--- src/rtl/spi_dac_pkg.sv ---
// Shared types and constants for the serial DAC transmitter (spi_dac_tx).
// Holds the FSM state encoding, the fixed frame length and the DAC power-down mode codes.
package spi_dac_pkg;

    typedef enum logic [1:0] {
        IDLE  = 2'd0,
        SHIFT = 2'd1,
        GAP   = 2'd2
    } state_t;

    localparam int FRAME_BITS = 16;

    localparam logic [1:0] MODE_NORMAL  = 2'b00;
    localparam logic [1:0] MODE_PD_1K   = 2'b01;
    localparam logic [1:0] MODE_PD_100K = 2'b10;
    localparam logic [1:0] MODE_PD_HIZ  = 2'b11;

endpackage

--- src/rtl/spi_dac_sclk_gen.sv ---
// SCLK divider for spi_dac_tx: registered SCLK (high first half, low second half of each bit)
// plus fall_tick (SCLK falls next edge) and bit_end (last cycle of a bit) strobes.
module spi_dac_sclk_gen #(
    parameter int CLK_DIV = 10
) (
    input  logic clk,
    input  logic resetn,
    input  logic run,
    output logic sclk,
    output logic fall_tick,
    output logic bit_end
);

    localparam int CW = $clog2(CLK_DIV);
    localparam logic [CW-1:0] LAST = CW'(CLK_DIV - 1);
    localparam logic [CW-1:0] HALF = CW'(CLK_DIV / 2);

    logic [CW-1:0] cnt_q;
    logic [CW-1:0] cnt_d;

    // Counter parks at zero whenever the frame is not shifting, so each frame starts on a fresh bit.
    always_comb begin
        cnt_d = '0;
        if (run && cnt_q != LAST) begin
            cnt_d = cnt_q + 1'b1;
        end
    end

    always_ff @(posedge clk or negedge resetn) begin
        if (!resetn) begin
            cnt_q <= '0;
            sclk  <= 1'b1;
        end else begin
            cnt_q <= cnt_d;
            sclk  <= (cnt_d < HALF);
        end
    end

    assign fall_tick = run && (cnt_q == HALF - 1'b1);
    assign bit_end   = run && (cnt_q == LAST);

endmodule

--- src/rtl/spi_dac_tx.sv ---
// 3-wire (SYNC_N/SCLK/DIN) transmitter for DAC121S101-class DACs; 16-bit frames, MSB first.
// Optional macro SPI_DAC_TX_REPEAT_EN: retransmit the last frame when no new sample is offered.
module spi_dac_tx
    import spi_dac_pkg::*;
#(
    parameter int CLK_DIV = 10,
    parameter int DATA_W  = 12,
    parameter int GAP_CYC = CLK_DIV
) (
    input  logic              clk,
    input  logic              resetn,
    input  logic              i_valid,
    input  logic [DATA_W-1:0] i_data,
    input  logic [1:0]        i_mode,
    output logic              o_ready,
    output logic              o_busy,
    output logic              o_sync_n,
    output logic              o_sclk,
    output logic              o_din,
    output logic [1:0]        dbg_state
);

    // Handshake: a sample is taken on a clk edge where i_valid && o_ready; i_valid while
    // o_ready is low is ignored, and the source need not hold anything stable.

    localparam int RAW_W = 4 + DATA_W;
    localparam int GW    = $clog2(GAP_CYC + 1);
    localparam logic [3:0] LAST_BIT = 4'(FRAME_BITS - 1);
`ifdef SPI_DAC_TX_REPEAT_EN
    // One extra gap cycle stands in for the IDLE cycle, keeping the frame rate identical.
    localparam logic [GW-1:0] GAP_LAST = GW'(GAP_CYC);
`else
    localparam logic [GW-1:0] GAP_LAST = GW'(GAP_CYC - 1);
`endif

    state_t                state_q, state_d;
    logic [FRAME_BITS-2:0] sr_q;
    logic [3:0]            bit_cnt_q;
    logic [GW-1:0]         gap_cnt_q;
    logic                  gap_last;
    logic                  accept;
    logic                  bit_end;
    logic                  fall_tick;
    logic [RAW_W-1:0]      raw_word;
    logic [FRAME_BITS-1:0] new_word;
`ifdef SPI_DAC_TX_REPEAT_EN
    logic                  reload;
    logic [FRAME_BITS-1:0] word_q;
`endif

    assign raw_word = {2'b00, i_mode, i_data};
    generate
        if (RAW_W >= FRAME_BITS) begin : g_trunc
            assign new_word = raw_word[RAW_W-1 -: FRAME_BITS];
        end else begin : g_pad
            assign new_word = {raw_word, {(FRAME_BITS - RAW_W){1'b0}}};
        end
    endgenerate

    spi_dac_sclk_gen #(.CLK_DIV(CLK_DIV)) u_sclk (
        .clk       (clk),
        .resetn    (resetn),
        .run       (state_q == SHIFT),
        .sclk      (o_sclk),
        .fall_tick (fall_tick),
        .bit_end   (bit_end)
    );

    always_ff @(posedge clk or negedge resetn) begin
        if (!resetn) state_q <= IDLE;
        else         state_q <= state_d;
    end

    always_comb begin
        state_d  = state_q;
        gap_last = (state_q == GAP) && (gap_cnt_q == GAP_LAST);
        o_ready  = (state_q == IDLE);
`ifdef SPI_DAC_TX_REPEAT_EN
        reload   = 1'b0;
        if (gap_last) o_ready = 1'b1;
`endif
        accept   = i_valid && o_ready;
        case (state_q)
            IDLE:  if (accept) state_d = SHIFT;
            SHIFT: if (bit_end && bit_cnt_q == LAST_BIT) state_d = GAP;
            GAP: begin
                if (gap_last) begin
`ifdef SPI_DAC_TX_REPEAT_EN
                    state_d = SHIFT;
                    reload  = !i_valid;
`else
                    state_d = IDLE;
`endif
                end
            end
            default: state_d = IDLE;
        endcase
    end

    always_ff @(posedge clk or negedge resetn) begin
        if (!resetn) begin
            sr_q      <= '0;
            bit_cnt_q <= '0;
            gap_cnt_q <= '0;
            o_sync_n  <= 1'b1;
            o_din     <= 1'b0;
`ifdef SPI_DAC_TX_REPEAT_EN
            word_q    <= '0;
`endif
        end else begin
            if (accept) begin
                sr_q      <= new_word[FRAME_BITS-2:0];
                o_din     <= new_word[FRAME_BITS-1];
                o_sync_n  <= 1'b0;
                bit_cnt_q <= '0;
                gap_cnt_q <= '0;
`ifdef SPI_DAC_TX_REPEAT_EN
                word_q    <= new_word;
            end else if (reload) begin
                sr_q      <= word_q[FRAME_BITS-2:0];
                o_din     <= word_q[FRAME_BITS-1];
                o_sync_n  <= 1'b0;
                bit_cnt_q <= '0;
                gap_cnt_q <= '0;
`endif
            end else if (state_q == SHIFT && bit_end) begin
                // The 4-bit counter wraps back to zero on the final bit.
                bit_cnt_q <= bit_cnt_q + 1'b1;
                if (bit_cnt_q == LAST_BIT) begin
                    o_sync_n <= 1'b1;
                    o_din    <= 1'b0;
                end else begin
                    o_din <= sr_q[FRAME_BITS-2];
                    sr_q  <= {sr_q[FRAME_BITS-3:0], 1'b0};
                end
            end else if (state_q == GAP) begin
                gap_cnt_q <= gap_last ? '0 : gap_cnt_q + 1'b1;
            end
        end
    end

    // SCLK only falls while a frame is framed by SYNC_N.
    always_ff @(posedge clk) begin
        if (resetn && fall_tick) begin
            a_fall_in_frame: assert (!o_sync_n);
        end
    end

    assign o_busy    = (state_q != IDLE);
    assign dbg_state = state_q;

endmodule

--- config.mk ---
export PLATFORM = asap7
export DESIGN_NAME = spi_dac_tx
export DESIGN_NICKNAME = d
export VERILOG_FILES = /design/src/rtl/spi_dac_pkg.sv /design/src/rtl/spi_dac_sclk_gen.sv /design/src/rtl/spi_dac_tx.sv
export SDC_FILE = /design/constraint.sdc
export NUM_CORES = 1
export LEC_CHECK = 0
export BUFFER_PORTS_ARGS = -buffer_cell BUFx2_ASAP7_75t_R
export CORE_AREA = 2 2 12 12.2
export CORNER = WC
export DETAILED_ROUTE_END_ITERATION = 6
export DIE_AREA = 0 0 14 14.2
export SETUP_SLACK_MARGIN = 20.0
export SYNTH_ARGS = -nofsm -noshare
export SYNTH_HDL_FRONTEND = slang
export SYNTH_SLANG_ARGS = --single-unit
--- constraint.sdc ---
# times in ps, capacitances in fF
create_clock -name clk -period 445 [get_ports clk]
set_input_delay 0 -clock clk [delete_from_list [all_inputs] [get_ports clk]]
set_output_delay 0 -clock clk [all_outputs]
set_load 2 [all_outputs]
==> flow_summary.toml, run 1 <==
[run_status]
status = "finished clean"

[synth]
yosys_warnings = 1
synth-seq-area-share_pct = 48.0
avgSynthCellArea_um2 = 0.150
netlist_instances = 168
synth_seq_cells = 32
synth.distinct_cells = 32
synth_area_um2 = 25.3

[final_layout]
stdcell_count = 339
syn2layout_area_growth_pct = 31.7
drive_above_1_share_pct = 39.6
nFillCells = 486
nets = 281
n_antenna_cell = 0

[sta]
worstMarginPinSlew_ps = 153
fmax_mhz = 2490
period_share_pct = 90.3
fin_crit_ps = 402
setup_viol = 0
hold_violations = 0
final.setup_skew_ps = 8.54
slew_headroom_pct = 52.1
drv_slew = 0
setup_tns_ps = 0
holdWs_ps = 7.02
grt_setup_unrepaired = "no"
setup_ws_ps = 43.1

[power_and_ir_drop]
switching_power_mw = 0.0740
p_sw_share_pct = 32.2
p_int_mw = 0.156
vdd_drop_max_v = 0.00217
power.total_mw = 0.230
clock_power_share_pct = 18.2
power_density_nw_per_um2 = 6910
p_leak_nw = 322
seqPwrFrac_pct = 48.6
comb_power_share_pct = 33.1

[clock_tree]
htreeDepth = 2
post-cts-setup-buffer-count = 0
cts-buffers-inserted = 5
cts_sinks = 32
clkTransAtPathRegs_ps = 52
cts_tree = "done"
clock_latency_ps = 77
cts_root_buf = "BUFx2"
clk_path_buf_depth = 2

[worst_setup_path]
cp.arrival_ps = 475
crit_fanout = 11
crit_type = "reg -> reg"
worstSetupEndpointType = "flop"
critPathLaunchType = "flop"
cp.required_ps = 518

[placed_design]
portBuffers = 23
dp_hpwl_um = 367
dp_slack_ps = 52.8
gp_congestion = 0.512
dp.cells = 293

[global_route]
gr-usage-all-layers_pct = 3.22
grt_overflow = 0
grt_pass1_wl_um = 837
grt_max_degree = 22
grt_pass1_vias = 1817

[routing]
num_vias = 1910
wl_m3_um = 244
m2Wirelength_um = 196
drtPass1Iterations = 2
drt_wl_total_um = 496
drt_iter0_markers = 67
viasPerCell = 5.63
wl_m4_um = 40
wire_per_inst_um = 1.46
antenna_left = 0
drc = 0

[die]
die_area_um2 = 199
row_count = 37
io_pins = 24
die_y_um = 14.2
die_width_um = 14
core-area_um2 = 99.3
start_util_pct = 25.4

[min_path]
hold_path_class = "in -> async"

[run]
maxCapViolCount = 0
## layout make-up
| type | instances | area, um^2 | share of cell area [%] |
|---|---|---|---|
| clock buffer | 7 | 0.642 | 1.93 |
| clock inverter | 1 | 0.0729 | 0.219 |
| inverter | 23 | 1.05 | 3.16 |
| multi-input combinational | 101 | 10.8 | 32.4 |
| sequential | 32 | 12.1 | 36.5 |
| tap | 74 | 2.16 | 6.49 |
| tie | 32 | 1.40 | 4.21 |
| timing repair buffer | 69 | 5.03 | 15.1 |
## layer usage
| metal | track usage, % | vias up | part of all wire, % |
|---|---|---|---|
| M7 | 0 | - | 0 |
| M1 | - | 744 | - |
| M6 | 0 | 0 | 0 |
| M5 | 0.969 | 0 | 2.8 |
| M3 | 6.42 | 70 | 49 |
| M4 | 1.45 | 17 | 8.1 |
| M2 | 6.87 | 1079 | 40 |
## through the flow
stage,utilization (%),instance area (um^2)
after global routing,33.5,33.3
after global placement,30.0,29.8
after detailed placement,30.0,29.8
after CTS,33.4,33.2
after floorplan,-,26.6
final,33.5,33.3
## synth_stat cells
library cell | n | area share, %
AND2x4 | 2 | 1.2
AO21x1 | 8 | 2.8
BUFx3 | 2 | 0.69
TIEHIx1 | 1 | 0.17
AOI211x1 | 4 | 2.8
BUFx6f | 5 | 2.9
OR2x2 | 3 | 1.0
BUFx2 | 2 | 0.58
OA211x2 | 10 | 4.6
OAI21x1 | 6 | 2.8
XOR2x2 | 1 | 0.64
AND3x1 | 8 | 2.8
OR5x1 | 1 | 0.46
AND4x1 | 3 | 1.2
XNOR2x2 | 1 | 0.64
OR3x1 | 7 | 2.4
OR4x1 | 3 | 1.2
NAND3x1 | 1 | 0.64
AOI21x1 | 8 | 3.7
AND5x1 | 1 | 0.46
INVx2 | 2 | 0.46
AO32x1 | 9 | 4.2
NOR2x1 | 9 | 3.1
DFFASRHQNx1 | 32 | 48
BUFx4f | 1 | 0.46
OA21x2 | 2 | 0.81
BUFx4 | 1 | 0.40
AO221x1 | 1 | 0.58
NAND2x2 | 1 | 0.58
AND2x2 | 5 | 1.7
INVx1 | 21 | 3.6
NAND2x1 | 7 | 2.4
## critical path, stage by stage (launching register included)
cell	delay [ps]
DFFASRHQNx1	123
NAND2x1	21
OR5x1	118
OA211x2	71
AO21x1	34
BUFx2	29
## cells in the final DEF, fill, tap and decap left out, drive strengths merged, types with 9 or more instances in the layout
master     synthesis  layout
NOR2               9       9
BUF               11      76
INV               23      24
OA211             10      10
AO32               9       9
TIEHI              1      32
DFFASRHQN         32      32
## flip-flops by register name, indices dropped and copies added, names as in the netlist
name / flops
bit_cnt_q: 4
o_sync_n: 1
o_din: 1
sr_q: 15
dbg_state: 2
u_sclk.cnt_q: 4
u_sclk.sclk: 1
gap_cnt_q: 4
## worst paths after layout
path | cells after the start | to | start | slack [ps]
worst min-delay path | 5 | sr_q[13] | resetn | 7
min in group clk | 6 | sr_q[2] | i_data[2] | 16
worst min register to register | 1 | sr_q[6] | sr_q[6] | 83
max in group asynchronous | 5 | u_sclk.sclk | resetn | 329
worst max register to register | 5 | sr_q[0] | u_sclk.cnt_q[2] | 43
worst max-delay path | 5 | sr_q[0] | u_sclk.cnt_q[2] | 43
## power by group through the flow
stage               clock, mW  combinational (mW)  sequential (mW)
floorplan                   0              0.0640            0.113
global placement            0              0.0707            0.114
detailed placement          0              0.0717            0.114
CTS                    0.0426              0.0766            0.112
global route           0.0448              0.0811            0.114
finish                 0.0419              0.0762            0.112
## logic make-up after synthesis
| family | after synthesis | share of synthesized area (%) |
|---|---|---|
| AND/OR/NAND/NOR | 51 | 19.2 |
| AO/OA/AOI/OAI | 48 | 22.2 |
| buffers and inverters | 34 | 9.12 |
| flip-flops | 32 | 48.0 |
| XOR/XNOR | 2 | 1.27 |
| other | 1 | 0.173 |
## timing repair
action	in CTS	in global routing
setup endpoints to repair	0	1
hold buffers	37	1
endpoints found under the hold margin	42	1
resized for setup	0	1
No activity file was read; power rests on OpenSTA's default activity.
==> run 2: changes to the inputs <==
--- a/config.mk
+++ b/config.mk
@@ -6,11 +6,12 @@
 export NUM_CORES = 1
 export LEC_CHECK = 0
 export BUFFER_PORTS_ARGS = -buffer_cell BUFx2_ASAP7_75t_R
-export CORE_AREA = 2 2 12 12.2
+export CORE_AREA = 1.2 1.2 11.2 11.4
 export CORNER = WC
 export DETAILED_ROUTE_END_ITERATION = 6
-export DIE_AREA = 0 0 14 14.2
+export DIE_AREA = 0 0 12.4 12.6
 export SETUP_SLACK_MARGIN = 20.0
+export SLEW_MARGIN = 25
 export SYNTH_ARGS = -nofsm -noshare
 export SYNTH_HDL_FRONTEND = slang
 export SYNTH_SLANG_ARGS = --single-unit
==> constraint.sdc (replaced) <==
# times in ps, capacitances in fF
create_clock -name clk -period 445 [get_ports clk]
set_input_delay 0 -clock clk [delete_from_list [all_inputs] [get_ports clk]]
set_output_delay 0 -clock clk [all_outputs]
set_load 1 [all_outputs]
==> run 2 against run 1 <==
Compared with the run above: first-iteration DRC count down 39%; sequential cell count did not move; die area fell by 21%; critical path type unchanged.
==> flow_summary.toml, run 2 (same netlist as run 1, synthesis figures left out) <==
[sta]
drv_slew = 0
period_share_pct = 90.0
fin_crit_ps = 400
grt_setup_unrepaired = "no"
setup_viol = 0
final.setup_skew_ps = 7.83
holdWs_ps = 8.76
hold_violations = 0
slew_headroom_pct = 51.8
setup_ws_ps = 44.5
worstMarginPinSlew_ps = 154
setup_tns_ps = 0
fmax_mhz = 2500

[placed_design]
dp_slack_ps = 51.9
postPlaceCellArea_um2 = 29.7
portBuffers = 23
gp_congestion = 0.516
dp.cells = 292
dp_hpwl_um = 340

[worst_setup_path]
path_delay_family = "simple AND/OR/NAND/NOR gates"
crit_chain = "NAND2x1 -> OR5x1 -> OA211x2 -> AO21x1 -> BUFx2"
critPathLaunchType = "flop"
crit_fanout = 11
worstSetupEndpointType = "flop"
cp.arrival_ps = 473
worst_path_max_delay_cell = "DFFASRHQNx1"
cp.required_ps = 517
crit_type = "reg -> reg"
max_stage_delay_ps = 122
critPathBufInv = 1

[die]
core-area_um2 = 99.3
start_util_pct = 25.4
row_count = 37
die_y_um = 12.6
die_width_um = 12.4
io_pins = 24
die_area_um2 = 156

[final_layout]
mostFrequentLayoutCell = "BUFx2"
largest_reg_flops = 15
stdcell_count = 338
syn2layout_area_growth_pct = 31.3
most-common-layout-cells = "BUFx2, DFFASRHQNx1, TIEHIx1"
nets = 280
stdcell_area_um2 = 33.2
post-route-util_pct = 33.4
n_antenna_cell = 0
max_flop_register = "sr_q"
drive_above_1_share_pct = 39.0

[routing]
wire_per_inst_um = 1.40
antenna_left = 0
drtPass1Iterations = 3
num_vias = 1898
drt_iter0_markers = 41
drt_wl_total_um = 474
drc = 0
viasPerCell = 5.62

[power_and_ir_drop]
p_int_mw = 0.154
p_sw_share_pct = 32.1
vdd_drop_max_v = 0.00245
p_leak_nw = 319
power_density_nw_per_um2 = 6860
comb_power_share_pct = 33.1
switching_power_mw = 0.0729
clock_power_share_pct = 17.6
seqPwrFrac_pct = 49.3
power.total_mw = 0.227

[clock_tree]
post-cts-setup-buffer-count = 0
clk_path_buf_depth = 2
cts_root_buf = "BUFx2"
cts_sinks = 32
clkTransAtPathRegs_ps = 50
clock_latency_ps = 77
htreeDepth = 2
cts-buffers-inserted = 5
cts_tree = "done"

[global_route]
grt_overflow = 0
grt_max_degree = 22
gr-usage-all-layers_pct = 3.89
grt_pass1_wl_um = 807
grt_pass1_vias = 1812

[min_path]
hold_path_class = "in -> async"

[run]
maxCapViolCount = 0

[run_status]
status = "finished clean"
-- run 2: cell types whose count changed in the layout (fill, tap and decap cells not counted) --
| cell | delta |
|---|---|
| BUFx10 | -1 |
| BUFx2 | -1 |
| BUFx8 | +1 |
| INVx1 | +1 |
| INVx2 | -1 |
| INVx3 | -1 |
| INVx4 | +1 |
-- run 2: layer usage --
metal | global-route usage (%) | up-vias | wire (um)
M7 | 0 | - | 0
M1 | - | 742 | -
M3 | 7.43 | 83 | 228
M4 | 1.63 | 17 | 42
M6 | 0 | 0 | 0
M5 | 1.26 | 0 | 15
M2 | 8.77 | 1056 | 187
-- run 2: power groups by stage --
stage | Combinational, mW | Clock (mW) | Sequential [mW]
finish | 0.0754 | 0.0400 | 0.112
global route | 0.0799 | 0.0436 | 0.114
CTS | 0.0756 | 0.0411 | 0.112
detailed placement | 0.0705 | 0 | 0.114
global placement | 0.0696 | 0 | 0.114
floorplan | 0.0632 | 0 | 0.113
-- run 2: worst reg2reg max path: cells and delay by family (launching register included) --
family | cells | stage delay [ps]
AOI/OAI and AO/OA | 2 | 108
buffers and inverters | 1 | 29
DFF | 1 | 122
and+or+nand+nor | 2 | 140
-- run 2: path summary, 6_finish.rpt --
kind                       slack, ps  cells after the start             from           to
setup / recovery                  45                      5  u_sclk.cnt_q[2]      sr_q[0]
hold / removal                     9                      5           resetn        o_din
setup reg to reg                  45                      5  u_sclk.cnt_q[2]      sr_q[0]
hold reg to reg                   84                      1          sr_q[5]      sr_q[5]
max in group asynchronous        322                      5           resetn  u_sclk.sclk
min in group clk                  17                      6        i_mode[1]     sr_q[13]
-- run 2: layout make-up --
cell class | instances | area, um^2
clock inverters | 1 | 0.0875
tie cells | 32 | 1.40
repair buffers | 68 | 4.96
multi-input cells | 101 | 10.8
inverters | 23 | 1.04
clock buffers | 7 | 0.612
flip-flops and latches | 32 | 12.1
well taps | 74 | 2.16
fillers | 506 | 66.1
-- run 2: what timing repair did --
action,in CTS,in global routing
endpoints found under the hold margin,41,1
gates resized for setup,0,0
hold buffers,37,1
setup endpoints to repair,0,0
==> run 3: changes to the inputs <==
--- a/config.mk
+++ b/config.mk
@@ -6,12 +6,14 @@
 export NUM_CORES = 1
 export LEC_CHECK = 0
 export BUFFER_PORTS_ARGS = -buffer_cell BUFx2_ASAP7_75t_R
-export CORE_AREA = 1.2 1.2 11.2 11.4
+export CORE_AREA = 1.2 1.2 11.6 11.8
 export CORNER = WC
 export DETAILED_ROUTE_END_ITERATION = 6
-export DIE_AREA = 0 0 12.4 12.6
+export DIE_AREA = 0 0 12.8 13
 export SETUP_SLACK_MARGIN = 20.0
 export SLEW_MARGIN = 25
 export SYNTH_ARGS = -nofsm -noshare
 export SYNTH_HDL_FRONTEND = slang
+export SYNTH_HIERARCHICAL = 1
+export SYNTH_MINIMUM_KEEP_SIZE = 0
 export SYNTH_SLANG_ARGS = --single-unit
==> run 3 against run 2 <==
Compared with the run above: count of clock-buffer cells in the layout up 1; design area up 4.4%; global-route usage down 0.14 points; maximum frequency down 4.4%; first-iteration DRC count down 22%; critical endpoint is now sr_q[11]; critical path depth up 2; sequential share of layout area down 1.5 points; die area up 6.5%.
==> flow_summary.toml, run 3 <==
[clock_tree]
clk_path_buf_depth = 2
clock_latency_ps = 77
htreeDepth = 2
cts_sinks = 32
cts_root_buf = "BUFx2"
cts_tree = "done"
clkTransAtPathRegs_ps = 50
cts-buffers-inserted = 5

[final_layout]
nets = 301
largest_reg_flops = 15
mostFrequentLayoutCell = "BUFx2"
max_flop_register = "sr_q"
drive_above_1_share_pct = 42.8
most-common-layout-cells = "BUFx2, INVx1, DFFASRHQNx1, TIEHIx1, OR3x1"
syn2layout_area_growth_pct = 27.0
n_antenna_cell = 0

[routing]
wire_per_inst_um = 1.41
num_vias = 1938
drtPass1Iterations = 2
viasPerCell = 5.37
drt_wl_total_um = 508
drc = 0
antenna_left = 0
drt_iter0_markers = 32

[power_and_ir_drop]
switching_power_mw = 0.0784
vdd_drop_max_v = 0.00257
p_int_mw = 0.182
seqPwrFrac_pct = 41.9
clock_power_share_pct = 20.1
p_leak_nw = 347
power_density_nw_per_um2 = 7530
p_sw_share_pct = 30.1
power.total_mw = 0.261
comb_power_share_pct = 38.0

[sta]
final.setup_skew_ps = 7.76
worstMarginPinSlew_ps = 207
fin_crit_ps = 419
period_share_pct = 94.1
grt_setup_unrepaired = "yes"
hold_violations = 0
slew_headroom_pct = 35.4
fmax_mhz = 2390
setup_tns_ps = 0
setup_viol = 0
holdWs_ps = 13.6
drv_slew = 0

[die]
io_pins = 24
row_count = 38
start_util_pct = 25.8
die_area_um2 = 166
core-area_um2 = 106
die_y_um = 13
die_width_um = 12.8

[worst_setup_path]
crit_fanout = 7
reg2reg_depth = 7
rrSetupSlack_ps = 26
crit_type = "reg -> reg"
rr_startpoint = "dbg_state[0]"
r2r-end = "sr_q[11]"
cp.required_ps = 494
worstSetupEndpointType = "flop"
critPathLaunchType = "flop"
cp.arrival_ps = 468

[global_route]
grt_overflow = 0
grt_pass1_vias = 1847
gr-usage-all-layers_pct = 3.75
grt_pass1_wl_um = 809
grt_max_degree = 31

[min_path]
min-delay-start = "i_data[6]"
min_path_cells = 4
hold_path_class = "in -> reg"
hold_end = "sr_q[6]"

[placed_design]
dp_hpwl_um = 359
gp_congestion = 0.521
portBuffers = 23

[synth]
synth_area_um2 = 27.3
netlist_instances = 196
avgSynthCellArea_um2 = 0.139
yosys_warnings = 33

[run]
maxCapViolCount = 0

[run_status]
status = "finished clean"
[run 3: worst max-delay path, cell delays in order (launching register included)]
cell         delay (ps)
DFFASRHQNx1         107
INVx2                21
AND2x4               33
AND4x2               56
AND4x2               73
BUFx6f               39
OR3x1                23
OA211x2              37
[run 3: final cells by class]
| type | count | area (um^2) |
|---|---|---|
| tie | 32 | 1.40 |
| sequential | 32 | 12.1 |
| inverter | 34 | 1.50 |
| multi-input combinational | 103 | 10.4 |
| timing repair buffer | 76 | 5.96 |
| fill | 528 | 71.2 |
| clock buffer | 8 | 0.948 |
| tap | 76 | 2.22 |
[run 3: how the worst max path moves through the flow]
stage            startpoint  depth (start not counted)        to
2_1_floorplan  dbg_state[0]                          9  sr_q[10]
3_3_place_gp   dbg_state[0]                          7   sr_q[7]
3_5_place_dp   dbg_state[0]                          7   sr_q[8]
4_1_cts        dbg_state[0]                          7   sr_q[3]
5_1_grt        dbg_state[0]                          7  sr_q[11]
6_report       dbg_state[0]                          7  sr_q[11]
[run 3: power by group through the flow]
stage	Sequential, mW	Clock [mW]	Combinational, mW
5_1_grt	0.111	0.0553	0.105
4_1_cts	0.109	0.0533	0.0962
3_3_place_gp	0.111	0	0.0903
2_1_floorplan	0.111	0	0.117
3_5_place_dp	0.111	0	0.0916
6_report	0.109	0.0525	0.0990
[run 3: stage by stage]
step / area [um^2] / util (%) / setup WS (ps) / std cells
2_1_floorplan: 28.8 / - / -20.4 / 226
3_5_place_dp: 30.3 / 28.7 / 22.7 / 311
6_report: 34.6 / 32.7 / 26.1 / 361
3_3_place_gp: 30.3 / 28.7 / 25.3 / 311
5_1_grt: 34.6 / 32.7 / 14.1 / 361
4_1_cts: 34.0 / 32.1 / 23.9 / 355
[run 3: timing repair]
| item | 4_1_cts | 5_1_grt |
|---|---|---|
| resized for setup | 1 | 5 |
| setup endpoints to repair | 11 | 15 |
| cloned | 0 | 2 |
| hold endpoints to repair | 46 | 1 |
| setup buffers | 0 | 3 |
| pin swaps | 0 | 12 |
| hold buffers | 36 | 1 |
[run 3: metal layers]
metal | vias to the layer above | global-route usage (%) | wire (um)
M6 | 0 | 0 | 0
M3 | 77 | 7.46 | 246
M7 | - | 0 | 0
M2 | 1072 | 8.39 | 219
M4 | 18 | 1.50 | 29
M5 | 0 | 0.922 | 13
M1 | 771 | - | -
